`config.mk`:
```
export PLATFORM = ihp-sg13g2
export DESIGN_NAME = ledwalker_flat
export DESIGN_NICKNAME = d
export VERILOG_FILES = /design/src/rtl/ledwalker_if.sv /design/src/rtl/ledwalker.sv /design/src/flat_wrapper.sv
export SDC_FILE = /design/constraint.sdc
export NUM_CORES = 1
export LEC_CHECK = 0
export BUFFER_PORTS_ARGS = -buffer_cell sg13g2_buf_2
export CAP_MARGIN = 20
export CORE_ASPECT_RATIO = 0.6
export CORE_MARGIN = 20
export CORE_UTILIZATION = 58
export CTS_BUF_LIST = sg13g2_buf_8
export DETAILED_ROUTE_END_ITERATION = 10
export PLACE_DENSITY = 0.83
export SKIP_LAST_GASP = 1
export SYNTH_ARGS = -nofsm -noshare
export SYNTH_HDL_FRONTEND = slang
export SYNTH_SLANG_ARGS = --single-unit
```
`constraint.sdc`:
```
create_clock -name i_clk -period 1.5 [get_ports i_clk]
set_input_delay 0.3 -clock i_clk [delete_from_list [all_inputs] [get_ports i_clk]]
set_output_delay 0.3 -clock i_clk [all_outputs]
set_load 0.02 [all_outputs]
```
`src/rtl/ledwalker_if.sv`:
```
`default_nettype none
// ============================================================================
// Module   : ledwalker_if
// Brief    : Control/status bundle between a step source and the LED walker.
//            The walker owns the slave side; the driver of enable and the
//            square wave owns the master side.
// Revision : 1.0 - initial release
// ============================================================================
interface ledwalker_if #(
    parameter int LGNLEDS = 3
) ();
    localparam int c_nleds = 1 << LGNLEDS;

    logic                i_en;
    logic                i_pps;
    logic [c_nleds-1:0]  o_led;
    logic [LGNLEDS-1:0]  o_pos;
    logic                o_sweep_done;
    logic [15:0]         o_sweeps;

    modport master (
        output i_en,
        output i_pps,
        input  o_led,
        input  o_pos,
        input  o_sweep_done,
        input  o_sweeps
    );

    modport slave (
        input  i_en,
        input  i_pps,
        output o_led,
        output o_pos,
        output o_sweep_done,
        output o_sweeps
    );
endinterface
`default_nettype wire

```
`src/rtl/ledwalker.sv`:
```
`default_nettype none
// ============================================================================
// Module   : ledwalker
// Brief    : Bounces one lit LED across the bank, one position per edge of a
//            synchronised square wave, leaving a PWM-dimmed trail on the LED
//            just vacated. Counts completed round trips.
// Revision : 1.0 - initial release
// ============================================================================
module ledwalker #(
    parameter int LGNLEDS   = 3,
    parameter int PWM_BITS  = 4,
    parameter int DIM_LEVEL = 4
) (
    input  wire logic  i_clk,
    input  wire logic  i_reset,
    ledwalker_if.slave bus
);
    localparam int                c_nleds = 1 << LGNLEDS;
    localparam logic [LGNLEDS-1:0] c_last = LGNLEDS'(c_nleds - 1);
    localparam logic [PWM_BITS:0]  c_dim  = (PWM_BITS + 1)'(DIM_LEVEL);

    typedef enum logic [1:0] {
        ST_IDLE  = 2'd0,
        ST_RIGHT = 2'd1,
        ST_LEFT  = 2'd2
    } state_t;

    logic                r_ff1, r_ff2, r_ff3;
    logic [1:0]          r_settle;
    logic                w_settled;
    logic                w_step;
    logic [PWM_BITS-1:0] r_pwm;
    logic                w_pwm_on;
    state_t              r_state;
    logic [LGNLEDS-1:0]  r_pos;
    logic [LGNLEDS-1:0]  r_trail;
    logic                r_trail_valid;
    logic                r_sweep_done;
    logic [15:0]         r_sweeps;
    logic [LGNLEDS-1:0]  w_pos_inc;
    logic [LGNLEDS-1:0]  w_pos_dec;
    logic [c_nleds-1:0]  w_led_next;
    logic [c_nleds-1:0]  r_led;

    // Three-flop synchroniser; ff2/ff3 disagreeing marks an edge of i_pps.
    always_ff @(posedge i_clk) begin
        if (i_reset) begin
            r_ff1 <= 1'b0;
            r_ff2 <= 1'b0;
            r_ff3 <= 1'b0;
        end else begin
            r_ff1 <= bus.i_pps;
            r_ff2 <= r_ff1;
            r_ff3 <= r_ff2;
        end
    end

    // Blanking counter: masks the false edge seen when i_pps is already high
    // as the synchroniser fills after reset.
    always_ff @(posedge i_clk) begin
        if (i_reset)
            r_settle <= 2'd0;
        else if (r_settle != 2'd3)
            r_settle <= r_settle + 2'd1;
    end

    assign w_settled = (r_settle == 2'd3);
    assign w_step    = (r_ff2 ^ r_ff3) && w_settled;

    // Free-running PWM counter; compare is one bit wider so DIM_LEVEL may
    // equal the full period (always on).
    always_ff @(posedge i_clk) begin
        if (i_reset)
            r_pwm <= '0;
        else
            r_pwm <= r_pwm + 1'b1;
    end

    assign w_pwm_on  = ({1'b0, r_pwm} < c_dim);
    assign w_pos_inc = r_pos + 1'b1;
    assign w_pos_dec = r_pos - 1'b1;

    // Walker state machine: enable drop beats a step, reset beats both.
    always_ff @(posedge i_clk) begin
        if (i_reset) begin
            r_state       <= ST_IDLE;
            r_pos         <= '0;
            r_trail       <= '0;
            r_trail_valid <= 1'b0;
            r_sweep_done  <= 1'b0;
            r_sweeps      <= 16'd0;
        end else begin
            r_sweep_done <= 1'b0;
            if (!bus.i_en) begin
                r_state       <= ST_IDLE;
                r_pos         <= '0;
                r_trail_valid <= 1'b0;
            end else begin
                case (r_state)
                    ST_IDLE: begin
                        r_state       <= ST_RIGHT;
                        r_pos         <= '0;
                        r_trail_valid <= 1'b0;
                    end
                    ST_RIGHT: begin
                        if (w_step) begin
                            r_trail       <= r_pos;
                            r_trail_valid <= 1'b1;
                            r_pos         <= w_pos_inc;
                            if (w_pos_inc == c_last)
                                r_state <= ST_LEFT;
                        end
                    end
                    ST_LEFT: begin
                        if (w_step) begin
                            r_trail <= r_pos;
                            r_pos   <= w_pos_dec;
                            if (w_pos_dec == '0) begin
                                r_state      <= ST_RIGHT;
                                r_sweep_done <= 1'b1;
                                r_sweeps     <= r_sweeps + 16'd1;
                            end
                        end
                    end
                    default: begin
                        r_state       <= ST_IDLE;
                        r_pos         <= '0;
                        r_trail_valid <= 1'b0;
                    end
                endcase
            end
        end
    end

    // LED pattern from the current lead, trail and PWM phase.
    always_comb begin
        w_led_next = '0;
        if (r_state != ST_IDLE) begin
            w_led_next[r_pos] = 1'b1;
            if (r_trail_valid && w_pwm_on)
                w_led_next[r_trail] = 1'b1;
        end
    end

    // Register the LED drive so the pins never see combinational glitches.
    always_ff @(posedge i_clk) begin
        if (i_reset)
            r_led <= '0;
        else
            r_led <= w_led_next;
    end

    assign bus.o_led        = r_led;
    assign bus.o_pos        = r_pos;
    assign bus.o_sweep_done = r_sweep_done;
    assign bus.o_sweeps     = r_sweeps;
endmodule
`default_nettype wire

```
`src/flat_wrapper.sv`:
```
// flat-port wrapper written by rule: the top's interface ports become plain ports
module ledwalker_flat 
#(
    parameter int LGNLEDS   = 3,
    parameter int PWM_BITS  = 4,
    parameter int DIM_LEVEL = 4
)
  (i_clk, i_reset, bus_i_en, bus_i_pps, bus_o_led, bus_o_pos, bus_o_sweep_done, bus_o_sweeps);
  ledwalker_if #(.LGNLEDS(LGNLEDS)) bus_i ();
  input  wire logic i_clk;
  input  wire logic i_reset;
  input wire logic [$bits(bus_i.i_en)-1:0] bus_i_en;
  input wire logic [$bits(bus_i.i_pps)-1:0] bus_i_pps;
  output wire logic [$bits(bus_i.o_led)-1:0] bus_o_led;
  output wire logic [$bits(bus_i.o_pos)-1:0] bus_o_pos;
  output wire logic [$bits(bus_i.o_sweep_done)-1:0] bus_o_sweep_done;
  output wire logic [$bits(bus_i.o_sweeps)-1:0] bus_o_sweeps;
  assign bus_i.i_en = bus_i_en;
  assign bus_i.i_pps = bus_i_pps;
  assign bus_o_led = bus_i.o_led;
  assign bus_o_pos = bus_i.o_pos;
  assign bus_o_sweep_done = bus_i.o_sweep_done;
  assign bus_o_sweeps = bus_i.o_sweeps;
  ledwalker #(.LGNLEDS(LGNLEDS), .PWM_BITS(PWM_BITS), .DIM_LEVEL(DIM_LEVEL)) u_core (.i_clk(i_clk), .i_reset(i_reset), .bus(bus_i));
endmodule
```
`ihp-sg13g2_excerpts/config.mk`:
```
# From ihp-sg13g2/config.mk (excerpt)
# A value set with ?= is a default, which the design's own settings replace.
export DONT_USE_CELLS += \
sg13g2_lgcp_1 \
sg13g2_sighold \
sg13g2_slgcp_1 \
sg13g2_dfrbp_2
export IO_PLACER_V ?= Metal2
export IO_PLACER_H ?= Metal3
export CORE_MARGIN ?= 17.5
export PLACE_DENSITY ?= 0.65
export MIN_ROUTING_LAYER    ?= Metal2
export MAX_ROUTING_LAYER    ?= Metal5
```
`ihp-sg13g2_excerpts/tech.lef`:
```
# From ihp-sg13g2/lef/sg13g2_tech.lef (excerpt)
LAYER Metal1
  TYPE ROUTING ;
  DIRECTION HORIZONTAL ;
  PITCH 0.42 ;
  WIDTH 0.16 ;
END Metal1
LAYER Metal2
  TYPE ROUTING ;
  DIRECTION VERTICAL ;
  PITCH 0.48 ;
  WIDTH 0.20 ;
END Metal2
LAYER Metal3
  TYPE ROUTING ;
  DIRECTION HORIZONTAL ;
  PITCH 0.42 ;
  WIDTH 0.20 ;
END Metal3
LAYER Metal4
  TYPE ROUTING ;
  DIRECTION VERTICAL ;
  PITCH 0.48 ;
  WIDTH 0.20 ;
END Metal4
LAYER Metal5
  TYPE ROUTING ;
  DIRECTION HORIZONTAL ;
  PITCH 0.42 ;
  WIDTH 0.20 ;
END Metal5
# From ihp-sg13g2/lef/sg13g2_stdcell.lef (excerpt)
SITE CoreSite
  CLASS CORE ;
  SIZE 0.48 BY 3.78 ;
END CoreSite
```
`ihp-sg13g2_excerpts/setRC.tcl`:
```
# From ihp-sg13g2/setRC.tcl (excerpt)
# kohm/um and pF/um, for estimates until the routed wires are extracted.
set_layer_rc -layer Metal2 -resistance 2.53519E-03 -capacitance 1.69121E-04
set_layer_rc -layer Metal3 -resistance 1.54329E-03 -capacitance 1.82832E-04
set_layer_rc -layer Metal4 -resistance 6.31424E-04 -capacitance 1.66454E-04
set_layer_rc -layer Metal5 -resistance 6.84051E-04 -capacitance 8.57431E-05
set_wire_rc -signal -resistance 2.07259E-03 -capacitance 1.73072E-04
set_wire_rc -clock -resistance 2.48603E-03 -capacitance 1.44812E-04
```
`ihp-sg13g2_excerpts/cells.lib`:
```
/* Parts of the Liberty data used for synthesis and timing (excerpt, values as in the source).
   Cells: for some kinds of gate, the type with the most instances after synthesis of the first run.
   Some cells of the worst setup path after layout of the first run are included. Delay tables are
   given for some arcs of that path, cut to the rows and columns near its slews and loads. Other
   cells, attributes and tables are omitted. */
/* ihp-sg13g2/lib/sg13g2_stdcell_typ_1p20V_25C.lib */
library (sg13g2_stdcell_typ_1p20V_25C) {
  delay_model : table_lookup;
  capacitive_load_unit (1,pf);
  leakage_power_unit : "1pW";
  time_unit : "1ns";
  voltage_unit : "1V";
  input_threshold_pct_fall : 50;
  input_threshold_pct_rise : 50;
  nom_temperature : 25;
  nom_voltage : 1.2;
  output_threshold_pct_fall : 50;
  output_threshold_pct_rise : 50;
  slew_lower_threshold_pct_fall : 20;
  slew_lower_threshold_pct_rise : 20;
  slew_upper_threshold_pct_fall : 80;
  slew_upper_threshold_pct_rise : 80;
  operating_conditions (sg13g2_stdcell_typ_1p20V_25C) {
    process : 1;
    temperature : 25;
    voltage : 1.2;
  }
  lu_table_template (TIMING_DELAY_7x7ds1) {
    variable_1 : input_net_transition;
    variable_2 : total_output_net_capacitance;
  }
  cell (sg13g2_a21oi_1) {
    area : 9.072;
    cell_leakage_power : 114.477;
    pin (Y) {
      direction : "output";
      function : "!((A1*A2)+B1)";
      timing () {
        related_pin : "A2";
        timing_sense : negative_unate;
        timing_type : combinational;
        cell_rise (TIMING_DELAY_7x7ds1) {
          index_1 ("0.0186, 0.0966");
          index_2 ("0.001, 0.0234");
          values ( \
            "0.0549455, 0.186451", \
            "0.0831245, 0.219637" \
          );
        }
      }
    }
    pin (A1) {
      direction : "input";
      capacitance : 0.00301392;
    }
    pin (A2) {
      direction : "input";
      capacitance : 0.00304949;
    }
    pin (B1) {
      direction : "input";
      capacitance : 0.00287829;
    }
  }
  cell (sg13g2_and4_1) {
    area : 14.5152;
    pin (X) {
      direction : "output";
      function : "(A*B*C*D)";
      timing () {
        related_pin : "D";
        timing_sense : positive_unate;
        timing_type : combinational;
        cell_rise (TIMING_DELAY_7x7ds1) {
          index_1 ("0.0966, 0.174");
          index_2 ("0.001, 0.0234, 0.039");
          values ( \
            "0.167619, 0.250848, 0.296248", \
            "0.188147, 0.272422, 0.317811" \
          );
        }
      }
    }
    pin (A) {
      direction : "input";
      capacitance : 0.00236977;
    }
    pin (B) {
      direction : "input";
      capacitance : 0.00249579;
    }
    pin (C) {
      direction : "input";
      capacitance : 0.00249119;
    }
    pin (D) {
      direction : "input";
      capacitance : 0.00249915;
    }
  }
  cell (sg13g2_buf_1) {
    area : 7.2576;
    pin (X) {
      direction : "output";
      function : "A";
      timing () {
        related_pin : "A";
        timing_sense : positive_unate;
        timing_type : combinational;
        cell_fall (TIMING_DELAY_7x7ds1) {
          index_1 ("0.0966, 0.174");
          index_2 ("0.0234, 0.039");
          values ( \
            "0.142136, 0.177085", \
            "0.163464, 0.198522" \
          );
        }
      }
    }
    pin (A) {
      direction : "input";
      capacitance : 0.00226339;
    }
  }
  cell (sg13g2_dfrbpq_1) {
    area : 48.9888;
    cell_leakage_power : 510.516;
    pin (Q) {
      direction : "output";
      function : "IQ";
    }
    pin (CLK) {
      direction : "input";
      capacitance : 0.00276968;
    }
    pin (D) {
      direction : "input";
      capacitance : 0.00141962;
    }
    pin (RESET_B) {
      direction : "input";
      capacitance : 0.00508666;
    }
    ff (IQ,IQN) {
      clear : "RESET_B'";
      clocked_on : "CLK";
      next_state : "D";
    }
  }
  cell (sg13g2_nand3_1) {
    area : 9.072;
    cell_leakage_power : 87.1848;
    pin (Y) {
      direction : "output";
      function : "!(A*B*C)";
    }
    pin (A) {
      direction : "input";
      capacitance : 0.00287977;
    }
    pin (B) {
      direction : "input";
      capacitance : 0.00300949;
    }
    pin (C) {
      direction : "input";
      capacitance : 0.00297917;
    }
  }
  cell (sg13g2_nand4_1) {
    area : 10.8864;
    pin (Y) {
      direction : "output";
      function : "!(A*B*C*D)";
      timing () {
        related_pin : "A";
        timing_sense : negative_unate;
        timing_type : combinational;
        cell_fall (TIMING_DELAY_7x7ds1) {
          index_1 ("0.0186, 0.0966");
          index_2 ("0.001, 0.0234");
          values ( \
            "0.0571422, 0.23621", \
            "0.0832838, 0.269501" \
          );
        }
      }
    }
    pin (A) {
      direction : "input";
      capacitance : 0.00287103;
    }
    pin (B) {
      direction : "input";
      capacitance : 0.00301034;
    }
    pin (C) {
      direction : "input";
      capacitance : 0.00302907;
    }
    pin (D) {
      direction : "input";
      capacitance : 0.00299934;
    }
  }
  cell (sg13g2_nor2_1) {
    area : 7.2576;
    cell_leakage_power : 82.9235;
    pin (Y) {
      direction : "output";
      function : "!(A+B)";
    }
    pin (A) {
      direction : "input";
      capacitance : 0.00304068;
    }
    pin (B) {
      direction : "input";
      capacitance : 0.00291906;
    }
  }
  cell (sg13g2_nor2b_2) {
    area : 12.7008;
    pin (Y) {
      direction : "output";
      function : "!(A+!B_N)";
      timing () {
        related_pin : "B_N";
        timing_sense : positive_unate;
        timing_type : combinational;
        cell_rise (TIMING_DELAY_7x7ds1) {
          index_1 ("0.0966, 0.174");
          index_2 ("0.001, 0.0468, 0.078");
          values ( \
            "0.116584, 0.252127, 0.34221", \
            "0.14183, 0.278166, 0.368214" \
          );
        }
      }
    }
    pin (A) {
      direction : "input";
      capacitance : 0.00567165;
    }
    pin (B_N) {
      direction : "input";
      capacitance : 0.00268047;
    }
  }
  cell (sg13g2_o21ai_1) {
    area : 9.072;
    cell_leakage_power : 126.64;
    pin (Y) {
      direction : "output";
      function : "!((A1+A2)*B1)";
    }
    pin (A1) {
      direction : "input";
      capacitance : 0.00337155;
    }
    pin (A2) {
      direction : "input";
      capacitance : 0.0033406;
    }
    pin (B1) {
      direction : "input";
      capacitance : 0.00320963;
    }
  }
  cell (sg13g2_or3_1) {
    area : 12.7008;
    pin (X) {
      direction : "output";
      function : "(A+B+C)";
      timing () {
        related_pin : "C";
        timing_sense : positive_unate;
        timing_type : combinational;
        cell_fall (TIMING_DELAY_7x7ds1) {
          index_1 ("0.0966, 0.174");
          index_2 ("0.001, 0.0234");
          values ( \
            "0.141305, 0.216676", \
            "0.164365, 0.241043" \
          );
        }
      }
    }
    pin (A) {
      direction : "input";
      capacitance : 0.00259423;
    }
    pin (B) {
      direction : "input";
      capacitance : 0.00252763;
    }
    pin (C) {
      direction : "input";
      capacitance : 0.00240308;
    }
  }
}
```
Yosys cells after proc, flatten, opt, wreduce, memory -nomap -nowiden
Cells that the tools add are included.
{"block": "totals", "register_bits": 43, "in_bits": 4, "out_inout_bits": 28, "word_cells": 69}
{"block": "op_classes", "add_sub_neg": 5, "order_cmp": 5, "eq_ne": 9, "n_mux": 16, "bitwise": 6, "reduce_logical": 16}
{"operator": "$add A16 B1 Y16 const B", "count": 1}
{"operator": "$lt A3 B4 Y1 const B", "count": 2}
{"operator": "$mux W2", "count": 4}
{"operator": "$mux W8", "count": 1}
{"operator": "$ne A2 B1 Y1 const B", "count": 4}
{"operator": "$or A8 B8 Y8", "count": 1}
{"operator": "$reduce_and A4 Y1", "count": 2}
{"operator": "$demux W1 S3", "count": 2}
{"operator": "$ge A3 B1 Y1 const B", "count": 2}
{"operator": "$mux W3", "count": 2}
{"operator": "$pmux W2 S3", "count": 1}
{"operator": "$pmux W3 S2", "count": 1}
{"operator": "$reduce_or A2 Y1", "count": 3}
{"operator": "$add A4 B1 Y4 const B", "count": 1}
{"operator": "$eq A2 B2 Y1 const B", "count": 2}
{"operator": "$logic_and A1 B1 Y1", "count": 4}
{"operator": "$lt A4 B3 Y1 const B", "count": 1}
{"operator": "$mux W1", "count": 4}
{"operator": "$not A1 Y1", "count": 4}
{"operator": "$reduce_and A2 Y1", "count": 2}
{"operator": "$reduce_or A4 Y1", "count": 1}
{"operator": "$add A3 B1 Y3 const B", "count": 1}
{"operator": "$eq A3 B3 Y1 const B", "count": 1}
{"operator": "$logic_not A3 Y1", "count": 1}
{"operator": "other kinds (9)", "count": 9}

Logic depth before layout (Yosys ltp)
Gate-level depths: netlist of the first run.
{"block": "logic_depth", "ltp_word": 6, "ltp_mapped": 8, "depth_no_buf": 5}

Worst setup path after synthesis of the first run
No wires, ideal clock.
{"block": "synth_path", "kind": "register -> register", "from": "register u_core.r_pos[0] (netlist: u_core.bus.o_pos[0])", "to": "register u_core.r_sweeps[13] (netlist: u_core.bus.o_sweeps[13])", "setup_ns": 0.124, "arrival_ns": 1.170, "required_time_ns": 1.376, "slack_ns": 0.205, "stages_incl_launch_ff": 9, "path_buffers": 3, "period_less_slack_ns": 1.295, "path_cell_list": "dfrbpq_1 -> buf_16 -> nor2b_2 -> and4_1 -> buf_4 -> nand4_1 -> buf_4 -> or3_1 -> a21oi_2"}
{"block": "synth_via", "elab_chain_cells": 3}
{"item": "from (decl)", "line": "ledwalker.sv:35", "text": "logic [LGNLEDS-1:0] r_pos;"}
{"item": "from (signal assigned)", "line": "ledwalker.sv:109", "text": "r_pos <= w_pos_inc;"}
{"item": "from (signal assigned)", "line": "ledwalker.sv:117", "text": "r_pos <= w_pos_dec;"}
{"item": "$sub A3 B1 Y3", "line": "ledwalker.sv:81", "text": "assign w_pos_dec = r_pos - 1'b1;"}
{"item": "$logic_not A3 Y1", "line": "ledwalker.sv:118", "text": "if (w_pos_dec == '0) begin"}
{"item": "$reduce_and A4 Y1 (no source line)"}
{"item": "to (signal assigned)", "line": "ledwalker.sv:121", "text": "r_sweeps <= r_sweeps + 16'd1;"}
{"item": "to (decl)", "line": "ledwalker.sv:39", "text": "logic [15:0] r_sweeps;"}
Every way passes these cells.
A chain may end at the register's enable or synchronous reset.

Worst setup path after layout of the first run
{"block": "layout_path", "from": "register u_core.r_pos[0] (netlist: u_core.bus.o_pos[0])", "to": "register u_core.r_sweeps[7] (netlist: u_core.bus.o_sweeps[7])"}
The elaborated chain is that of the path after synthesis.

Use of the excerpt's cells after synthesis of the first run
{"lib_cell": "dfrbpq_1", "count": 43, "area_um2": 2106.5}
{"lib_cell": "nor2_1", "count": 25, "area_um2": 181.4}
{"lib_cell": "a21oi_1", "count": 13, "area_um2": 117.9}
{"lib_cell": "o21ai_1", "count": 12, "area_um2": 108.9}
{"lib_cell": "nand3_1", "count": 11, "area_um2": 99.8}
{"lib_cell": "or3_1", "count": 9, "area_um2": 114.3}
{"lib_cell": "nand4_1", "count": 8, "area_um2": 87.1}
{"lib_cell": "buf_1", "count": 6, "area_um2": 43.5}
{"lib_cell": "and4_1", "count": 2, "area_um2": 29.0}
{"lib_cell": "nor2b_2", "count": 2, "area_um2": 25.4}
{"lib_cell": "types not in the excerpt (19)", "count": 80, "area_um2": 854.2}
{"lib_cell": "total", "count": 211, "area_um2": 3768.1}

Cell delays on the worst setup path of the routed design of the first run
With extracted wires. A load is pins plus wire; the timer also models wire resistance, so a delay can differ from the table's value at that load.
{"block": "layout_path_start", "kind": "register -> register", "launch_clock_arrival_ns": 0.1706}
{"lib_cell": "dfrbpq_1", "arc": "CLK to Q", "edges": "rise to rise", "wire_delay_in_ns": 0.0000, "input_transition_ns": 0.0268, "fanout": 5, "load_pF": 0.0241, "cell_delay_ns": 0.2274}
{"lib_cell": "nor2b_2", "arc": "B_N to Y", "edges": "rise to rise", "wire_delay_in_ns": 0.0004, "input_transition_ns": 0.1039, "fanout": 4, "load_pF": 0.0238, "cell_delay_ns": 0.1862}
{"lib_cell": "and4_1", "arc": "D to X", "edges": "rise to rise", "wire_delay_in_ns": 0.0005, "input_transition_ns": 0.1144, "fanout": 4, "load_pF": 0.0154, "cell_delay_ns": 0.2259}
{"lib_cell": "nand4_1", "arc": "A to Y", "edges": "rise to fall", "wire_delay_in_ns": 0.0001, "input_transition_ns": 0.0861, "fanout": 3, "load_pF": 0.0110, "cell_delay_ns": 0.1628}
{"lib_cell": "buf_1", "arc": "A to X", "edges": "fall to fall", "wire_delay_in_ns": 0.0001, "input_transition_ns": 0.1625, "fanout": 7, "load_pF": 0.0352, "cell_delay_ns": 0.1863}
{"lib_cell": "or3_1", "arc": "C to X", "edges": "fall to fall", "wire_delay_in_ns": 0.0002, "input_transition_ns": 0.1152, "fanout": 1, "load_pF": 0.0036, "cell_delay_ns": 0.1556}
{"lib_cell": "a21oi_1", "arc": "A2 to Y", "edges": "fall to rise", "wire_delay_in_ns": 0.0000, "input_transition_ns": 0.0365, "fanout": 1, "load_pF": 0.0025, "cell_delay_ns": 0.0705}
{"block": "layout_path_end", "arrival_ns": 1.3865, "required_time_ns": 1.5483, "slack_ns": 0.1618}

==> flow_summary.json, run 1 <==
{
  "status": "finished, final reports clean",
  "synth_area_leaders": "dfrbpq_1, nor2_1, a21oi_1",
  "cp-end-kind": "register",
  "combPwrFrac": 0.020,
  "critical_path.cell_chain": "nor2b_2 -> and4_1 -> nand4_1 -> buf_1 -> or3_1 -> a21oi_1",
  "grt_usage": 0.06161,
  "power_mw": 2.375,
  "start_util": 0.6410,
  "hp-class": "register to register",
  "pwr_density_cell_nw_per_um2": 521.4,
  "rows": 15,
  "crit_arrival_ns": 1.39,
  "rsz0062_at_grt": "no",
  "pwr-share-clk": 0.316,
  "p_sw_frac": 0.1435,
  "p_int_mw": 2.034,
  "numCtsBuffers": 9,
  "fin_nets": 301,
  "area_growth_pct": 20.90,
  "path_clk_slew_ns": 0.03,
  "fin_cells": 300,
  "crit_type": "register to register",
  "drv_cap": 0,
  "period_needed_ns": 1.338,
  "finalMaxSlewViolations": 0,
  "drv_fanout": 0,
  "avgSynthCellArea_um2": 17.86,
  "drt-pass1-iter-count": 4,
  "p_sw_mw": 0.3408,
  "fin_hold_ws_ns": 0.2626,
  "cpPeakStageDelay_ns": 0.23,
  "taps": 0,
  "grt_pass1_vias": 1647,
  "diodes": 0,
  "cts-root-to-sink-buffers": 2,
  "grt_antenna_before_repair": 0,
  "drt_wl_total_mm": 6.175,
  "ctsHoldBuffers": 0,
  "postLayoutCellArea_um2": 4556,
  "yosysSeqAreaShare": 0.5590,
  "die_w_um": 144.1,
  "cp_slowest_cell": "dfrbpq_1",
  "synth_area_um2": 3769,
  "yosysWarnings": 1,
  "p_leak_nw": 105.6,
  "drc": 0,
  "syn_inst": 211,
  "die_y_um": 102.4,
  "synth-seq-cells": 43,
  "ys_types": 29,
  "pwr-share-seq": 0.664,
  "core_area_um2": 5879,
  "cts_resized": 0,
  "io_buffers": 31,
  "cts_max_level": 3,
  "clock-sinks": 43,
  "finClkSkew_ns": 0.002572,
  "clkLatencyLatePin_ns": 0.17,
  "cp-start-kind": "register",
  "num_io_pins": 32,
  "vias": 1639,
  "setup_tns_ns": 0,
  "final_cell_mix": "dfrbpq_1, tiehi, buf_2",
  "grt_overflow": 0,
  "cts_tree": "built",
  "dpl_cell_area_um2": 4302,
  "ant_nets": 0,
  "worst_slew_pin_slew_ns": 0.4343,
  "hpwl_mm": 4.780,
  "cts_setup_buffers": 0,
  "post_drt_wl_per_cell_um": 20.58,
  "vias_per_cell": 5.463,
  "place_inst": 285,
  "grt_pass1_wl_mm": 10.02,
  "drt-initial-drc-count": 64,
  "crit_fanout": 7,
  "grt_max_degree": 9,
  "synth_top_area_frac": 0.5590,
  "cts_root_buffer": "buf_8",
  "gp_congestion": 0.5046,
  "die-area_um2": 14760,
  "slew_headroom": 0.8268,
  "drive_above_1_share": 0.1467,
  "crit_required_ns": 1.55,
  "fin_crit_sh": 0.8922,
  "ir_drop_v": 0.004831,
  "max_freq_mhz": 747.2,
  "hold_viol_final": 0,
  "setup_violations": 0,
  "synth_top_cell_by_area": "dfrbpq_1"
}
## metal layers
layer   wire length, um  global-route usage  vias to the layer above
Metal1                -                   -                      888
Metal2             2988              0.1504                      725
Metal5                0                   0                        -
Metal4              177                   0                        0
Metal3             3009              0.1022                       26
## cells in the mapped netlist (all sizes together)
cell type,number
mux2,3
o21ai,12
tiehi,1
nor2,25
nand2,10
nand3,11
nand2b,1
a22oi,10
inv,10
or3,9
dfrbpq,43
a21o,1
a21oi,14
nor4,1
and4,2
nor3,1
buf,10
or2,2
a221oi,1
or4,1
nor2b,14
xnor2,5
xor2,7
and2,9
nand4,8
## cell families after synthesis
logic type | share of synthesized area
buffers and inverters | 0.04960
muxes | 0.01445
and+or+nand+nor | 0.2287
xor gates and xnor gates | 0.04623
DFF | 0.5590
AOI/OAI and AO/OA | 0.1001
other | 0.001926
## worst max-delay path, delay by kind of cell (launching register included)
| family | cells | cell delay (ns) |
|---|---|---|
| AOI/OAI and AO/OA | 1 | 0.07 |
| buffers and inverters | 1 | 0.19 |
| DFF | 1 | 0.23 |
| and+or+nand+nor | 4 | 0.74 |
## power by group through the flow
| stage | clock network (mW) | registers (mW) | logic [mW] |
|---|---|---|---|
| CTS | 0.760 | 1.58 | 0.0459 |
| detailed placement | 0 | 1.59 | 0.0458 |
| floorplan | 0 | 1.59 | 0.0349 |
| global route | 0.809 | 1.58 | 0.0544 |
| finish | 0.750 | 1.58 | 0.0481 |
| global placement | 0 | 1.59 | 0.0452 |
## registers in the layout, indices dropped and copies added, names as in the netlist
register / cells
u_core.bus.o_sweeps: 16
u_core.bus.o_led: 8
u_core.r_pwm: 4
u_core.bus.o_pos: 3
u_core.r_trail: 3
u_core.r_settle: 2
u_core.r_state: 2
u_core.bus.o_sweep_done: 1
u_core.r_ff1: 1
u_core.r_ff2: 1
u_core.r_ff3: 1
u_core.r_trail_valid: 1
## metrics by stage
stage | setup WS, ns | util
after detailed placement | 0.1652 | 0.7318
final | 0.1618 | 0.7750
after global routing | 0.07006 | 0.7750
after CTS | 0.1500 | 0.7725
after floorplan | 0.2055 | -
after global placement | 0.1370 | 0.7318
## cell type report
cell class,count,area [um^2]
inverters,10,54.43
repair buffers,43,375.6
multi-input cells,147,1468
flip-flops and latches,43,2107
fillers,262,1323
clock inverters,5,27.22
tie cells,43,312.1
clock buffers,9,212.3
## path summary, 6_finish.rpt
check	start	end	slack, ns	cells past startpoint
max reg2reg	u_core.bus.o_pos[0]$_SDFFE_PP0P_	u_core.bus.o_sweeps[7]$_SDFFE_PP0P_	0.16	6
max	u_core.bus.o_pos[0]$_SDFFE_PP0P_	u_core.bus.o_sweeps[7]$_SDFFE_PP0P_	0.16	6
min	u_core.r_ff1$_SDFF_PP0_	u_core.r_ff2$_SDFF_PP0_	0.26	1
min reg2reg	u_core.r_ff1$_SDFF_PP0_	u_core.r_ff2$_SDFF_PP0_	0.26	1
Power figures use the tool's default switching activity.
==> run 2, diff against run 1 <==
- CELL_PAD_IN_SITES_DETAIL_PLACEMENT: unset -> 0
- CELL_PAD_IN_SITES_GLOBAL_PLACEMENT: unset -> 1
- CORE_UTILIZATION: 58 -> 47
- PLACE_DENSITY: 0.83 -> unset
- PLACE_DENSITY_LB_ADDON: unset -> 0.1
- SLEW_MARGIN: unset -> 20
==> flow_summary.json, run 2 (same netlist as run 1, synthesis figures left out) <==
{
  "p_leak_nw": 189.0,
  "gp_congestion": 0.4613,
  "grt_antenna_before_repair": 0,
  "ant_nets": 0,
  "grt_max_degree": 9,
  "io_buffers": 31,
  "drive_above_1_share": 0.1462,
  "crit_required_ns": 1.55,
  "r2r-end": "u_core.bus.o_sweeps[13]$_SDFFE_PP0P_",
  "rows": 17,
  "pwr-share-clk": 0.313,
  "largest_register_ffs": 16,
  "drv_cap": 0,
  "p_sw_frac": 0.1402,
  "pwr-share-seq": 0.666,
  "path_clk_slew_ns": 0.03,
  "metal4_usage": 0,
  "die_y_um": 109.4,
  "fin_cells": 301,
  "cts_setup_buffers": 0,
  "grt_pass1_vias": 1721,
  "die_w_um": 155.6,
  "final_cell_mix": "dfrbpq_1, tiehi, buf_2",
  "ctsHoldBuffers": 0,
  "min_to": "u_core.r_ff2$_SDFF_PP0_",
  "vias": 1595,
  "period_needed_ns": 1.331,
  "drt-initial-drc-count": 60,
  "clkLatencyLatePin_ns": 0.17,
  "cts_resized": 0,
  "gr-usage-metal3": 0.09822,
  "setup_tns_ns": 0,
  "finalMaxSlewViolations": 0,
  "drc": 0,
  "wl_metal2_mm": 2.898,
  "status": "finished, final reports clean",
  "area_growth_pct": 20.94,
  "grt_busiest_layer": "Metal2",
  "place_inst": 287,
  "num_io_pins": 32,
  "max_freq_mhz": 751.5,
  "drt-pass1-iter-count": 4,
  "clock-sinks": 43,
  "grt_pass1_wl_mm": 9.777,
  "slew_headroom": 0.8451,
  "cts_root_buffer": "buf_8",
  "grt_usage": 0.05103,
  "taps": 0,
  "cts_tree": "built",
  "diodes": 0,
  "worst_slew_pin_slew_ns": 0.3884,
  "use_metal2": 0.1062,
  "hpwl_mm": 4.778,
  "hp-class": "register to register",
  "core_area_um2": 7403,
  "cp-end-kind": "register",
  "drt_wl_total_mm": 6.076,
  "wl_metal4_um": 9,
  "cts_max_level": 3,
  "nFillCells": 427,
  "cp-start-kind": "register",
  "ff2ff_setup_slack_ns": 0.17,
  "start_util": 0.5091,
  "hold_viol_final": 0,
  "drv_fanout": 0,
  "cts-root-to-sink-buffers": 2,
  "pwr_density_cell_nw_per_um2": 519.4,
  "hp-start": "u_core.r_ff1$_SDFF_PP0_",
  "grt_overflow": 0,
  "fin_nets": 302,
  "fin_util": 0.6157,
  "post_drt_wl_per_cell_um": 20.19,
  "setup_violations": 0,
  "die-area_um2": 17020,
  "crit_arrival_ns": 1.38,
  "combPwrFrac": 0.021,
  "crit_fanout": 8,
  "numCtsBuffers": 9,
  "vias_per_cell": 5.299,
  "crit_type": "register to register",
  "wl_metal3_mm": 3.168,
  "finClkSkew_ns": 0.002731,
  "ir_drop_v": 0.005273,
  "p_sw_mw": 0.3319,
  "fin_crit_sh": 0.8871,
  "p_int_mw": 2.035,
  "r2r-start": "u_core.r_ff2$_SDFF_PP0_",
  "r2r_cells": 6,
  "whs_path_depth": 1,
  "rsz0062_at_grt": "no"
}
## run 2: cell types whose count changed in the layout (fill, tap and decap cells not counted)
cell	before	now
buf_2	31	32
buf_1	11	12
buf_4	1	0
## run 2: metrics by stage
| step | worst slack [ns] | instance area, um^2 | power, mW | hold WS, ns |
|---|---|---|---|---|
| 5_1_grt | 0.05203 | 4558 | 2.440 | 0.2713 |
| 3_3_place_gp | 0.2078 | 4318 | 1.638 | 0.2482 |
| 6_report | 0.1693 | 4558 | 2.367 | 0.2579 |
| 2_1_floorplan | 0.2055 | 4073 | 1.625 | 0.2464 |
| 3_5_place_dp | 0.1935 | 4318 | 1.639 | 0.2510 |
| 4_1_cts | 0.1718 | 4558 | 2.387 | 0.2587 |
## run 2: worst max path at each step
stage                                          start                                   end  slack [ns]  depth (start not counted)
finish                       u_core.r_ff2$_SDFF_PP0_  u_core.bus.o_sweeps[13]$_SDFFE_PP0P_        0.17                          6
global route                 u_core.r_ff2$_SDFF_PP0_   u_core.bus.o_sweeps[6]$_SDFFE_PP0P_        0.05                          6
CTS                          u_core.r_ff2$_SDFF_PP0_  u_core.bus.o_sweeps[13]$_SDFFE_PP0P_        0.17                          6
detailed placement           u_core.r_ff2$_SDFF_PP0_   u_core.bus.o_sweeps[5]$_SDFFE_PP0P_        0.19                          6
global placement             u_core.r_ff2$_SDFF_PP0_  u_core.bus.o_sweeps[13]$_SDFFE_PP0P_        0.21                          6
floorplan           u_core.bus.o_pos[0]$_SDFFE_PP0P_  u_core.bus.o_sweeps[13]$_SDFFE_PP0P_        0.21                          8
## run 2: final cells by class
class / count / area (um^2) / share of cell area
tie: 43 / 312.1 / 0.06847
clock buffer: 9 / 212.3 / 0.04658
sequential: 43 / 2107 / 0.4622
clock inverter: 5 / 27.22 / 0.005971
inverter: 10 / 54.43 / 0.01194
timing repair buffer: 44 / 377.4 / 0.08280
multi-input combinational: 147 / 1468 / 0.3221
## run 2: critical path, stage by stage (launching register included)
cell and delay [ns]:
dfrbpq_1 0.19, xor2_1 0.17, and4_1 0.28, nand4_1 0.15, buf_1 0.17, or3_1 0.19
a21oi_2 0.07
## run 2: metal layers
metal   vias up  part of all wire
Metal2      700              0.48
Metal3        2              0.52
Metal5        -                 0
Metal4        0            0.0015
Metal1      893                 -
## run 2: power groups by stage
stage	clock network [mW]	logic (mW)	registers, mW
floorplan	0	0.0349	1.59
global placement	0	0.0473	1.59
detailed placement	0	0.0482	1.59
CTS	0.761	0.0483	1.58
global route	0.805	0.0579	1.58
finish	0.741	0.0493	1.58
